==> config.mk <==
export PLATFORM = ihp-sg13g2
export DESIGN_NAME = hazard_unit_flat
export DESIGN_NICKNAME = d
export VERILOG_FILES = /design/src/rtl/hazard_if.sv /design/src/rtl/hazard_unit.sv /design/src/flat_wrapper.sv
export SDC_FILE = /design/constraint.sdc
export NUM_CORES = 1
export LEC_CHECK = 0
export ABC_CLOCK_PERIOD_IN_PS = 2600
export BUFFER_PORTS_ARGS = -buffer_cell sg13g2_buf_2
export CORE_UTILIZATION = 58
export CTS_CLUSTER_DIAMETER = 30
export CTS_CLUSTER_SIZE = 7
export DETAILED_ROUTE_END_ITERATION = 10
export GPL_TIMING_DRIVEN = 0
export HOLD_SLACK_MARGIN = 0.03
export PLACE_DENSITY = 0.91
export SYNTH_ARGS = -nofsm -noshare
export SYNTH_HDL_FRONTEND = slang
export SYNTH_SLANG_ARGS = --single-unit
==> constraint.sdc <==
create_clock -name clk -period 2.6 [get_ports clk]
set_input_delay 0.26 -clock clk [delete_from_list [all_inputs] [get_ports clk]]
set_output_delay 0.26 -clock clk [all_outputs]
set_load 0.01 [all_outputs]
==> src/rtl/hazard_if.sv <==
// hazard_if: pipeline-side signal bundle between the CPU stages and the hazard unit.
interface hazard_if #(parameter int CNTW = 16);
  logic [4:0] RnID, RmID;
  logic useRmID, cbzID, bcondID;
  logic [4:0] RdEXout, RdMEMout;
  logic RegWriteEXout, MemReadEXout, MemReadMEMout, FlagSetEXout;
  logic memAccessMEM, dmem_ack;
  logic PCWrite, IFIDWrite, ctrlBubble, freeze, fault;
  logic [CNTW-1:0] stallCount, freezeCount;
  modport master (
    output RnID, RmID, useRmID, cbzID, bcondID, RdEXout, RdMEMout,
           RegWriteEXout, MemReadEXout, MemReadMEMout, FlagSetEXout,
           memAccessMEM, dmem_ack,
    input  PCWrite, IFIDWrite, ctrlBubble, freeze, fault, stallCount, freezeCount
  );
  modport slave (
    input  RnID, RmID, useRmID, cbzID, bcondID, RdEXout, RdMEMout,
           RegWriteEXout, MemReadEXout, MemReadMEMout, FlagSetEXout,
           memAccessMEM, dmem_ack,
    output PCWrite, IFIDWrite, ctrlBubble, freeze, fault, stallCount, freezeCount
  );
endinterface

==> src/rtl/hazard_unit.sv <==
// hazard_unit: load-use/branch stall detection, memory-wait freeze with timeout fault,
// and saturating stall/freeze cycle counters.
module hazard_unit #(
  parameter int TIMEOUT = 64,
  parameter int CNTW = 16
) (
  input logic clk,
  input logic reset,
  hazard_if.slave hz
);
  typedef enum logic [1:0] {RUN, MEMWAIT, FAULT} state_t;
  state_t r_state, w_next;
  logic [15:0] r_wcnt;
  logic [CNTW-1:0] r_stall, r_freeze;
  logic w_ex_ok, w_mem_ok, w_need, w_freeze;
  // X31 is the zero register, so it never produces a dependency
  always_comb begin
    w_ex_ok = hz.RdEXout != 5'd31;
    w_mem_ok = hz.RdMEMout != 5'd31;
    w_need = (hz.MemReadEXout && w_ex_ok &&
              (hz.RdEXout == hz.RnID || (hz.useRmID && hz.RdEXout == hz.RmID))) ||
             (hz.cbzID && hz.RegWriteEXout && w_ex_ok && hz.RdEXout == hz.RmID) ||
             (hz.cbzID && hz.MemReadMEMout && w_mem_ok && hz.RdMEMout == hz.RmID) ||
             (hz.bcondID && hz.FlagSetEXout);
  end
  always_ff @(posedge clk or negedge reset) begin
    if (!reset) r_state <= RUN;
    else r_state <= w_next;
  end
  always_comb begin
    w_next = (r_state == FAULT) ? FAULT :
             (r_state == MEMWAIT) ? (hz.dmem_ack ? RUN :
                                     (r_wcnt == 16'(TIMEOUT - 1) ? FAULT : MEMWAIT)) :
             ((hz.memAccessMEM && !hz.dmem_ack) ? MEMWAIT : RUN);
  end
  always_comb begin
    w_freeze = (r_state == FAULT) || (r_state == MEMWAIT && !hz.dmem_ack) ||
               (r_state == RUN && hz.memAccessMEM && !hz.dmem_ack);
    hz.freeze = w_freeze;
    hz.fault = r_state == FAULT;
    hz.PCWrite = !w_freeze && !w_need;
    hz.IFIDWrite = !w_freeze && !w_need;
    hz.ctrlBubble = !w_freeze && w_need;
    hz.stallCount = r_stall;
    hz.freezeCount = r_freeze;
  end
  // wait counter holds the number of freeze cycles already spent on this access
  always_ff @(posedge clk or negedge reset) begin
    if (!reset) begin
      r_wcnt <= '0;
      r_stall <= '0;
      r_freeze <= '0;
    end else begin
      r_wcnt <= (w_next == MEMWAIT) ? ((r_state == RUN) ? 16'd1 : r_wcnt + 16'd1) : '0;
      r_stall <= (!w_freeze && w_need && !(&r_stall)) ? r_stall + CNTW'(1) : r_stall;
      r_freeze <= (w_freeze && !(&r_freeze)) ? r_freeze + CNTW'(1) : r_freeze;
    end
  end
endmodule

==> src/flat_wrapper.sv <==
// flat-port wrapper written by rule: the top's interface ports become plain ports
module hazard_unit_flat 
#(
  parameter int TIMEOUT = 64,
  parameter int CNTW = 16
)
  (clk, reset, hz_RnID, hz_RmID, hz_useRmID, hz_cbzID, hz_bcondID, hz_RdEXout, hz_RdMEMout, hz_RegWriteEXout, hz_MemReadEXout, hz_MemReadMEMout, hz_FlagSetEXout, hz_memAccessMEM, hz_dmem_ack, hz_PCWrite, hz_IFIDWrite, hz_ctrlBubble, hz_freeze, hz_fault, hz_stallCount, hz_freezeCount);
  hazard_if #(.CNTW(CNTW)) hz_i ();
  input logic clk;
  input logic reset;
  input wire logic [$bits(hz_i.RnID)-1:0] hz_RnID;
  input wire logic [$bits(hz_i.RmID)-1:0] hz_RmID;
  input wire logic [$bits(hz_i.useRmID)-1:0] hz_useRmID;
  input wire logic [$bits(hz_i.cbzID)-1:0] hz_cbzID;
  input wire logic [$bits(hz_i.bcondID)-1:0] hz_bcondID;
  input wire logic [$bits(hz_i.RdEXout)-1:0] hz_RdEXout;
  input wire logic [$bits(hz_i.RdMEMout)-1:0] hz_RdMEMout;
  input wire logic [$bits(hz_i.RegWriteEXout)-1:0] hz_RegWriteEXout;
  input wire logic [$bits(hz_i.MemReadEXout)-1:0] hz_MemReadEXout;
  input wire logic [$bits(hz_i.MemReadMEMout)-1:0] hz_MemReadMEMout;
  input wire logic [$bits(hz_i.FlagSetEXout)-1:0] hz_FlagSetEXout;
  input wire logic [$bits(hz_i.memAccessMEM)-1:0] hz_memAccessMEM;
  input wire logic [$bits(hz_i.dmem_ack)-1:0] hz_dmem_ack;
  output wire logic [$bits(hz_i.PCWrite)-1:0] hz_PCWrite;
  output wire logic [$bits(hz_i.IFIDWrite)-1:0] hz_IFIDWrite;
  output wire logic [$bits(hz_i.ctrlBubble)-1:0] hz_ctrlBubble;
  output wire logic [$bits(hz_i.freeze)-1:0] hz_freeze;
  output wire logic [$bits(hz_i.fault)-1:0] hz_fault;
  output wire logic [$bits(hz_i.stallCount)-1:0] hz_stallCount;
  output wire logic [$bits(hz_i.freezeCount)-1:0] hz_freezeCount;
  assign hz_i.RnID = hz_RnID;
  assign hz_i.RmID = hz_RmID;
  assign hz_i.useRmID = hz_useRmID;
  assign hz_i.cbzID = hz_cbzID;
  assign hz_i.bcondID = hz_bcondID;
  assign hz_i.RdEXout = hz_RdEXout;
  assign hz_i.RdMEMout = hz_RdMEMout;
  assign hz_i.RegWriteEXout = hz_RegWriteEXout;
  assign hz_i.MemReadEXout = hz_MemReadEXout;
  assign hz_i.MemReadMEMout = hz_MemReadMEMout;
  assign hz_i.FlagSetEXout = hz_FlagSetEXout;
  assign hz_i.memAccessMEM = hz_memAccessMEM;
  assign hz_i.dmem_ack = hz_dmem_ack;
  assign hz_PCWrite = hz_i.PCWrite;
  assign hz_IFIDWrite = hz_i.IFIDWrite;
  assign hz_ctrlBubble = hz_i.ctrlBubble;
  assign hz_freeze = hz_i.freeze;
  assign hz_fault = hz_i.fault;
  assign hz_stallCount = hz_i.stallCount;
  assign hz_freezeCount = hz_i.freezeCount;
  hazard_unit #(.TIMEOUT(TIMEOUT), .CNTW(CNTW)) u_core (.clk(clk), .reset(reset), .hz(hz_i));
endmodule
==> results of run 1 <==
-- Yosys cell counts (5+ instances only) --
library cell and n:
nor2_1 22, o21ai_1 5, and2_1 9, a21oi_1 5
nand2b_1 6, xnor2_1 33, xor2_1 19, nand3_1 23
and3_1 6, nand4_1 11, dfrbpq_1 50, nand2_1 16
inv_1 5, nor4_1 5
-- critical path, cell delays in order --
cell and delay [ns]:
buf_2 0.08, xor2_1 0.10, nor4_1 0.19, and3_1 0.17, o21ai_1 0.10, a21oi_2 0.20, buf_8 0.14, buf_1 0.16
buf_2 0.14
-- final cells by class --
type                       count  area, sq um  area share [%]
buffer                         5        56.25           1.029
clock buffer                   9        130.6           2.389
clock inverter                 6        32.66          0.5972
inverter                       5        27.22          0.4977
multi-input combinational    189         2092           38.25
sequential                    50         2449           44.79
timing repair buffer          77        680.4           12.44
-- cells in the final DEF (no fill, tap or decap), types with 2 or more instances in the layout --
master / synthesis / routed
a21o_1: 2 / 2
dfrbpq_1: 50 / 50
a21oi_1: 5 / 5
buf_1: 2 / 12
nand4_1: 11 / 11
buf_4: 0 / 9
o21ai_1: 5 / 5
xor2_1: 19 / 19
nand2_1: 16 / 16
and4_1: 3 / 3
nor4_1: 5 / 5
a22oi_1: 2 / 2
and3_1: 6 / 6
nor2_1: 22 / 22
nor2_2: 3 / 3
buf_2: 2 / 69
nor3_1: 3 / 3
nand2_2: 2 / 2
mux2_1: 3 / 3
nand3_1: 23 / 23
and2_1: 9 / 9
nand2b_1: 6 / 6
nor2b_2: 2 / 2
xnor2_1: 33 / 33
inv_1: 5 / 11
-- power breakdown --
group / switching [mW] / internal, mW
registers: 0.0574 / 1.15
logic: 0.104 / 0.110
clock network: 0.169 / 0.135
-- registers in the layout, summed over array words and instances, names as in the netlist --
name	flops
u_core.hz.freezeCount	16
u_core.hz.stallCount	16
u_core.r_wcnt	16
u_core.r_state	2
-- metal layers --
metal   global-route usage [%]  share of wire (%)  vias up
Metal3                   10.96                 40       41
Metal4                 0.03049                2.5        2
Metal1                       -                  -     1068
Metal2                   21.62                 57      910
Metal5                       0               0.19        -
-- kinds of logic after synthesis --
family	synth area share, %
xor+xnor	16.32
mux	1.609
compound gates	3.608
buf+inv	1.805
simple gates	23.70
flops	52.96
-- how the worst max path moves through the flow --
| stage | start | to | slack (ns) | cells past startpoint |
|---|---|---|---|---|
| after floorplan | hz_dmem_ack | u_core.hz.freezeCount[14]$_DFFE_PN0P_ | 1.28 | 7 |
| after global placement | hz_RdEXout[1] | hz_ctrlBubble | 1.06 | 8 |
| after detailed placement | hz_RdEXout[1] | hz_ctrlBubble | 0.81 | 9 |
| after CTS | hz_RdEXout[1] | hz_ctrlBubble | 0.80 | 9 |
| after global routing | hz_RdEXout[1] | hz_ctrlBubble | 0.72 | 9 |
| final | hz_RdEXout[1] | hz_ctrlBubble | 0.79 | 9 |
-- per-stage QoR --
| stage | instance area [sq um] | setup slack, ns | total power, mW | util (%) | hold slack, ns |
|---|---|---|---|---|---|
| final | 5469 | 0.7933 | 1.723 | 70.83 | 0.1679 |
| after global routing | 5469 | 0.7186 | 1.783 | 70.83 | 0.1513 |
| after CTS | 5469 | 0.8008 | 1.730 | 70.83 | 0.1575 |
| after detailed placement | 5305 | 0.8083 | 1.437 | 68.72 | 0.2798 |
| after global placement | 5233 | 1.062 | 1.419 | 67.78 | 0.2788 |
| after floorplan | 4625 | 1.276 | 1.306 | - | 0.2899 |
==> results.toml, run 1 <==
[clock_network]
clk_pin_slew_ns = 0.05
cts_buffer_depth = 2
clkLatencyLatePin_ns = 0.23
numClockSinks = 50
cts_buffers = 9
cts_setup_buffers = 0
cts_tree = "done"
hold_buffers = 0
cts_resized = 0
htreeDepth = 3
cts_root_buf = "buf_4"

[worst_setup_path]
worstPathRequired_ns = 2.34
worstReg2RegStart = "u_core.r_wcnt[0]$_DFF_PN0_"
cp_max_fo = 8
cp-end-kind = "output port"
ff2ff_path_depth = 9
r2r_end = "u_core.r_wcnt[10]$_DFF_PN0_"
ff2ff_setup_slack_ns = 1.05
start_kind = "primary input"
critical_path_class = "primary input to output port"
arrival_ns = 1.55

[die]
die_area_sq_um = 15450
taps = 0
row_count = 23
fp.dieW_microns = 124.3
die-height_microns = 124.3
core_area_sq_um = 7720
initial_utilization_pct = 59.91
io_pins = 68

[yosys]
synth_fp_nets = 280
synth_top_area_cell = "dfrbpq_1"
netlist_area_sq_um = 4625
synth.distinct_cells = 34
avgSynthCellArea_sq_um = 18.57
ys_seq_area_share_pct = 52.96
synth-seq-cells = 50
yosys-top-cells-area = "dfrbpq_1 (53%), xnor2_1 (10%), xor2_1 (6.0%)"
synth_top_area_share_pct = 52.96
synth_cells = 249
synth_ff_type = "dfrbpq_1"
yosysWarnings = 1

[timing]
finalCriticalPeriod_ns = 1.807
hold_violations = 0
period_share_pct = 69.49
max_freq_ghz = 0.5535
slew_viol_final = 0
maxSlewHeadroom_pct = 87.12
max_slew.worst_pin.slew_ns = 0.3230
drv_fanout = 0
clock-skew-final_ns = 0.006670
setup_viol = 0
finalSetupTns_ns = 0
rsz0062_at_grt = "false"

[detailed_routing]
route.metal4.wl_microns = 214
wire_per_inst_microns = 25.21
metal3_length_mm = 3.475
drt-initial-drc-count = 76
wl_metal2_mm = 4.892
num_vias = 2021
drcViolationCount = 0
viasPerCell = 5.927
ant_nets = 0
firstDrtPassIters = 5
wl_mm = 8.598

[hold_path]
hold_depth = 2
holdPathEnd = "u_core.r_state[0]$_DFF_PN0_"
hp-class = "primary input to register"
worstHoldStart = "hz_dmem_ack"

[global_routing]
grt_pass1_wl_mm = 13.46
antenna_found_initial = 0
grt_usage_pct = 7.801
grt_pass1_vias = 2118
grt_max_degree = 9
gr-total-overflow = 0

[final_layout]
syn2layout_area_growth_pct = 18.24
final_cells = 341
antennaDiodeCount = 0
nNetsFinal = 368
drive_gt1_share_pct = 26.69
num-fill-cells = 339

[power]
irDropWorstVdd_uv = 3743
powerDensity_nw_per_um2 = 315.1
p_leak_nw = 176.3

[placed_design]
place_inst = 326
dp_hpwl_mm = 6.862
numPortBuffers = 67
finalWeightedCongestion = 0.6077

[flow_run]
cap_violations = 0

[status]
status = "completed"
Power figures use the tool's default switching activity.
==> run 2, diff against run 1 <==
--- a/config.mk
+++ b/config.mk
@@ -5,15 +5,15 @@
 export SDC_FILE = /design/constraint.sdc
 export NUM_CORES = 1
 export LEC_CHECK = 0
-export ABC_CLOCK_PERIOD_IN_PS = 2600
+export ABC_CLOCK_PERIOD_IN_PS = 1500
 export BUFFER_PORTS_ARGS = -buffer_cell sg13g2_buf_2
-export CORE_UTILIZATION = 58
+export CORE_UTILIZATION = 49
 export CTS_CLUSTER_DIAMETER = 30
 export CTS_CLUSTER_SIZE = 7
 export DETAILED_ROUTE_END_ITERATION = 10
 export GPL_TIMING_DRIVEN = 0
 export HOLD_SLACK_MARGIN = 0.03
-export PLACE_DENSITY = 0.91
+export PLACE_DENSITY = 0.82
 export SYNTH_ARGS = -nofsm -noshare
 export SYNTH_HDL_FRONTEND = slang
 export SYNTH_SLANG_ARGS = --single-unit
==> constraint.sdc (replaced) <==
create_clock -name clk -period 1.5 [get_ports clk]
set_input_delay 0.15 -clock clk [delete_from_list [all_inputs] [get_ports clk]]
set_output_delay 0.15 -clock clk [all_outputs]
set_load 0.01 [all_outputs]
==> run 2 against run 1 <==
Sequential power is 73% higher. Sequential cell count unchanged. Die area up 13%. Largest cell class unchanged. Critical path depth fell by 1. Via count decreased by 0.35%. Critical path type is now register to register.
==> results.toml, run 2 (same netlist as run 1, synthesis figures left out) <==
[timing]
period_share_pct = 94.39
drv_fanout = 0
slew_viol_final = 0
max_slew.worst_pin.slew_ns = 0.2653
clock-skew-final_ns = 0.007780
max_freq_ghz = 0.7063
hold_violations = 0
setup_ws_ns = 0.08414
setup_viol = 0
finalCriticalPeriod_ns = 1.416
maxSlewHeadroom_pct = 89.42

[die]
core_area_sq_um = 9117
taps = 0
fp.dieW_microns = 132.2
row_count = 25
initial_utilization_pct = 50.73
die-height_microns = 132.2
die_area_sq_um = 17460
io_pins = 68

[worst_setup_path]
worst-path-buf-inv = 1
cp_max_fo = 6
cp_top_family = "simple AND/OR/NAND/NOR gates"
crit_start = "u_core.r_wcnt[2]$_DFF_PN0_"
worstReg2RegStart = "u_core.r_wcnt[2]$_DFF_PN0_"
arrival_ns = 1.53
max_stage_delay_ns = 0.21
start_kind = "register"
slowest_stage = "dfrbpq_1"
crit_cells = 8
worstPathRequired_ns = 1.62
cp-end-kind = "register"
ff2ff_path_depth = 8
cp_cell_sequence = "and4_1 > and3_2 > and3_1 > buf_2 > and2_1 > nand4_1 > xor2_1 > nor2_1"
critical_path_class = "register to register"

[global_routing]
grt_max_degree = 9
grt_pass1_wl_mm = 13.23
grt_pass1_vias = 2106
grt_usage_pct = 6.687
gr-total-overflow = 0
antenna_found_initial = 0

[clock_network]
hold_buffers = 0
htreeDepth = 3
cts_tree = "done"
cts_buffer_depth = 2
clkLatencyLatePin_ns = 0.23
cts_buffers = 9
cts_root_buf = "buf_4"
numClockSinks = 50
clk_pin_slew_ns = 0.05

[placed_design]
dp_hpwl_mm = 6.524
finalWeightedCongestion = 0.5802
numPortBuffers = 67
place_area_sq_um = 5305
dp_slack_ns = -0.08451

[detailed_routing]
viasPerCell = 5.754
wl_mm = 8.469
drt-initial-drc-count = 110
num_vias = 2014
wire_per_inst_microns = 24.20
drcViolationCount = 0
firstDrtPassIters = 4
ant_nets = 0

[power]
clock_power_share_pct = 17.6
p_leak_nw = 253.6
irDropWorstVdd_uv = 6599
p_sw_mw = 0.5637
powerDensity_nw_per_um2 = 538.4
p_sw_share_pct = 18.89
intPower_mw = 2.420
comb_power_share_pct = 12.4
pwr-share-seq_pct = 70.0

[final_layout]
layout_common_cells = "buf_2 (72), dfrbpq_1 (48), xnor2_1 (33)"
antennaDiodeCount = 0
post-route-util_pct = 60.80
finalInstanceArea_sq_um = 5543
num-fill-cells = 472
final_common_cell = "buf_2"
nNetsFinal = 377
drive_gt1_share_pct = 27.43
syn2layout_area_growth_pct = 19.85

[hold_path]
hp-class = "primary input to register"
hold_depth = 2
worstHoldStart = "hz_dmem_ack"

[flow_run]
cap_violations = 0

[status]
status = "completed"
## run 2: final cells by class
type,count,area [sq um],area share (%)
buffer,4,48.99,0.8838
clock inverter,6,32.66,0.5892
multi-input combinational,189,2092,37.74
inverter,5,27.22,0.4910
sequential,50,2453,44.26
timing repair buffer,87,758.4,13.68
clock buffer,9,130.6,2.357
## run 2: timing repair
action,in CTS,in global routing
setup buffers,2,8
resized for setup,2,2
setup endpoints to repair,9,11
endpoints found under the hold margin,0,0
pin swaps,1,1
## run 2: per-stage QoR
stage | power, mW | TNS, ns | cells | hold WS, ns
detailed placement | 2.481 | -0.7093 | 326 | 0.2847
finish | 2.984 | 0 | 350 | 0.06665
floorplan | 2.265 | 0 | 249 | 0.2027
global placement | 2.459 | 0 | 316 | 0.2780
global route | 3.100 | -0.004054 | 350 | 0.05298
CTS | 3.000 | 0 | 343 | 0.05117
## run 2: path summary, 6_finish.rpt
check	to	slack, ns
hold / removal	u_core.r_state[0]$_DFF_PN0_	0.07
max in group asynchronous	u_core.hz.stallCount[13]$_DFFE_PN0P_	0.73
hold reg to reg	u_core.hz.stallCount[6]$_DFFE_PN0P_	0.30
setup reg to reg	u_core.r_wcnt[13]$_DFF_PN0_	0.08
setup / recovery	u_core.r_wcnt[13]$_DFF_PN0_	0.08
min in group asynchronous	u_core.r_wcnt[13]$_DFF_PN0_	0.26
## run 2: power groups by stage
stage               Clock [mW]  Sequential, mW  Combinational [mW]
floorplan                    0            2.12               0.142
global placement             0            2.11               0.354
detailed placement           0            2.12               0.365
CTS                      0.540            2.09               0.373
global route             0.593            2.10               0.407
finish                   0.526            2.09               0.370
## run 2: metal layers
metal | vias to the layer above | GRT usage, % | wire length [microns]
Metal1 | 1090 | - | -
Metal2 | 896 | 17.34 | 4715
Metal3 | 28 | 10.25 | 3628
Metal4 | 0 | 0.05401 | 125
Metal5 | - | 0 | 0
==> run 3, diff against run 2 <==
--- a/config.mk
+++ b/config.mk
@@ -6,11 +6,11 @@
 export NUM_CORES = 1
 export LEC_CHECK = 0
 export ABC_CLOCK_PERIOD_IN_PS = 1500
-export BUFFER_PORTS_ARGS = -buffer_cell sg13g2_buf_2
-export CORE_UTILIZATION = 49
+export CORE_UTILIZATION = 56
 export CTS_CLUSTER_DIAMETER = 30
 export CTS_CLUSTER_SIZE = 7
 export DETAILED_ROUTE_END_ITERATION = 10
+export DONT_BUFFER_PORTS = 1
 export GPL_TIMING_DRIVEN = 0
 export HOLD_SLACK_MARGIN = 0.03
 export PLACE_DENSITY = 0.82
==> run 3 against run 2 <==
The flow now finishes with violations (max-fanout violations, negative setup slack). Final cell count decreased by 19%. Sequential power increased by 2%. Sequential cell count unchanged. Maximum frequency decreased by 8.0%. Non-clock buffer count decreased by 67. Largest cell class unchanged. Count of clock-buffer cells in the layout unchanged. Critical endpoint is now u_core.hz.freezeCount[13]$_DFFE_PN0P_. Global-route usage decreased by 0.12 points. Worst hold slack got worse by 0.037 ns. Worst setup slack got worse by 0.12 ns. Clock skew decreased by 0.0044 ns.
==> results.toml, run 3 (same netlist as run 1, synthesis figures left out) <==
[status]
status = "finished, violations left"
failed_checks = "max-fanout violations, negative setup slack"

[clock_network]
clkLatencyLatePin_ns = 0.22
cts_tree = "done"
htreeDepth = 3
clk_pin_slew_ns = 0.05
cts_buffers = 9
cts_root_buf = "buf_4"
cts_buffer_depth = 2
numClockSinks = 50

[timing]
rsz0062_at_grt = "true"
maxSlewHeadroom_pct = 81.22
clock-skew-final_ns = 0.003380
max_slew.worst_pin.slew_ns = 0.4709
setup_ws_ns = -0.03968
period_share_pct = 102.6
setup_viol = 2
slew_viol_final = 0
max_freq_ghz = 0.6495
drv_fanout = 1
hold_violations = 0
finalCriticalPeriod_ns = 1.540
finalSetupTns_ns = -0.05646
whs_ns = 0.02993

[die]
die-height_microns = 125.9
die_area_sq_um = 15840
fp.dieW_microns = 125.9
row_count = 23
core_area_sq_um = 7845
io_pins = 68
initial_utilization_pct = 58.95
taps = 0

[final_layout]
antennaDiodeCount = 0
syn2layout_area_growth_pct = 8.592
num-fill-cells = 392
nNetsFinal = 310
final_common_cell = "dfrbpq_1"
layout_common_cells = "dfrbpq_1 (48), xnor2_1 (33), nand3_1 (23)"
final_cells = 283
post-route-util_pct = 64.01
drive_gt1_share_pct = 12.37

[power]
finalPower_mw = 2.858
p_leak_nw = 200.9
powerDensity_nw_per_um2 = 569.0
irDropWorstVdd_uv = 5721

[hold_path]
hp-class = "primary input to asynchronous set/reset pin"

[worst_setup_path]
arrival_ns = 1.64
critical_path_class = "register to register"
cp-end-kind = "register"
ff2ff_setup_slack_ns = -0.04
worstPathRequired_ns = 1.60
cp_max_fo = 5
worstReg2RegStart = "u_core.r_state[1]$_DFF_PN0_"
start_kind = "register"
ff2ff_path_depth = 8
r2r_end = "u_core.hz.freezeCount[13]$_DFFE_PN0P_"
crit_start = "u_core.r_state[1]$_DFF_PN0_"

[global_routing]
use_metal3_pct = 10.01
metal4_usage_pct = 0
gr-total-overflow = 0
grt_usage_pct = 6.565
top_usage_layer = "Metal2"
gr-usage-metal2_pct = 17.12
grt_pass1_wl_mm = 11.53
grt_pass1_vias = 1769
grt_max_degree = 49
antenna_found_initial = 0

[detailed_routing]
num_vias = 1842
metal3_length_mm = 3.336
viasPerCell = 6.509
firstDrtPassIters = 4
drt-initial-drc-count = 93
drcViolationCount = 0
wire_per_inst_microns = 28.66
ant_nets = 0
route.metal4.wl_microns = 258
wl_metal2_mm = 4.517
wl_mm = 8.112

[placed_design]
numPortBuffers = 0
dp_hpwl_mm = 5.658
finalWeightedCongestion = 0.6452
place_inst = 251

[flow_run]
cap_violations = 0
[run 3: changes by cell type in the layout (fill, tap and decap cells not counted)]
cell           previous run  this run
a21oi_1                   5         4
a21oi_2                   1         2
buf_1                    18         8
buf_2                    72         7
buf_4                     9        10
dlygate4sd3_1             0         7
nand2_1                  16        15
nand2_2                   2         3
nor2_1                   22        21
nor2_2                    3         4
[run 3: worst max path at each step]
stage | cells past startpoint | slack [ns] | endpoint
floorplan | 7 | 0.21 | u_core.hz.freezeCount[14]$_DFFE_PN0P_
global route | 8 | -0.14 | u_core.hz.freezeCount[13]$_DFFE_PN0P_
detailed placement | 7 | -0.06 | u_core.hz.freezeCount[14]$_DFFE_PN0P_
global placement | 7 | -0.04 | u_core.hz.freezeCount[14]$_DFFE_PN0P_
CTS | 7 | 0.001 | u_core.hz.freezeCount[14]$_DFFE_PN0P_
finish | 8 | -0.04 | u_core.hz.freezeCount[13]$_DFFE_PN0P_
[run 3: what timing repair did]
item / 4_1_cts / 5_1_grt
hold endpoints to repair: 5 / 2
setup endpoints to repair: 23 / 19
setup buffers: 5 / 6
resized for setup: 3 / 9
hold buffers: 2 / 5
pin swaps: 5 / 5
[run 3: metrics by stage]
step                setup WS, ns  instance area, sq um
floorplan                 0.2123                  4625
global placement        -0.04366                  4625
detailed placement      -0.06428                  4639
CTS                     0.001165                  4877
global route             -0.1408                  5022
finish                  -0.03968                  5022
[run 3: critical path, stage by stage (launching register included)]
cell and delay (ns):
dfrbpq_2 0.19, or2_1 0.10, o21ai_1 0.38, and4_2 0.33, nand2_2 0.08, nor2_2 0.12, buf_2 0.11, nor2_2 0.04
a21oi_2 0.07
[run 3: area by class of cell]
cell class	instances	area, sq um	share of cell area (%)
plain buffers	4	48.99	0.9754
clock buffers	9	130.6	2.601
multi-input cells	189	2105	41.91
inverters	5	27.22	0.5419
clock inverters	6	32.66	0.6503
flip-flops and latches	50	2453	48.84
repair buffers	20	225.0	4.480
[run 3: power by group]
group          internal [mW]  switching (mW)
Combinational          0.111          0.0853
Clock                  0.233           0.283
Sequential              1.99           0.152
Total                   2.34           0.520
[run 3: metal layers]
metal	vias up	part of all wire (%)
Metal5	-	0
Metal4	0	3.2
Metal3	44	41
Metal2	845	56
Metal1	953	-
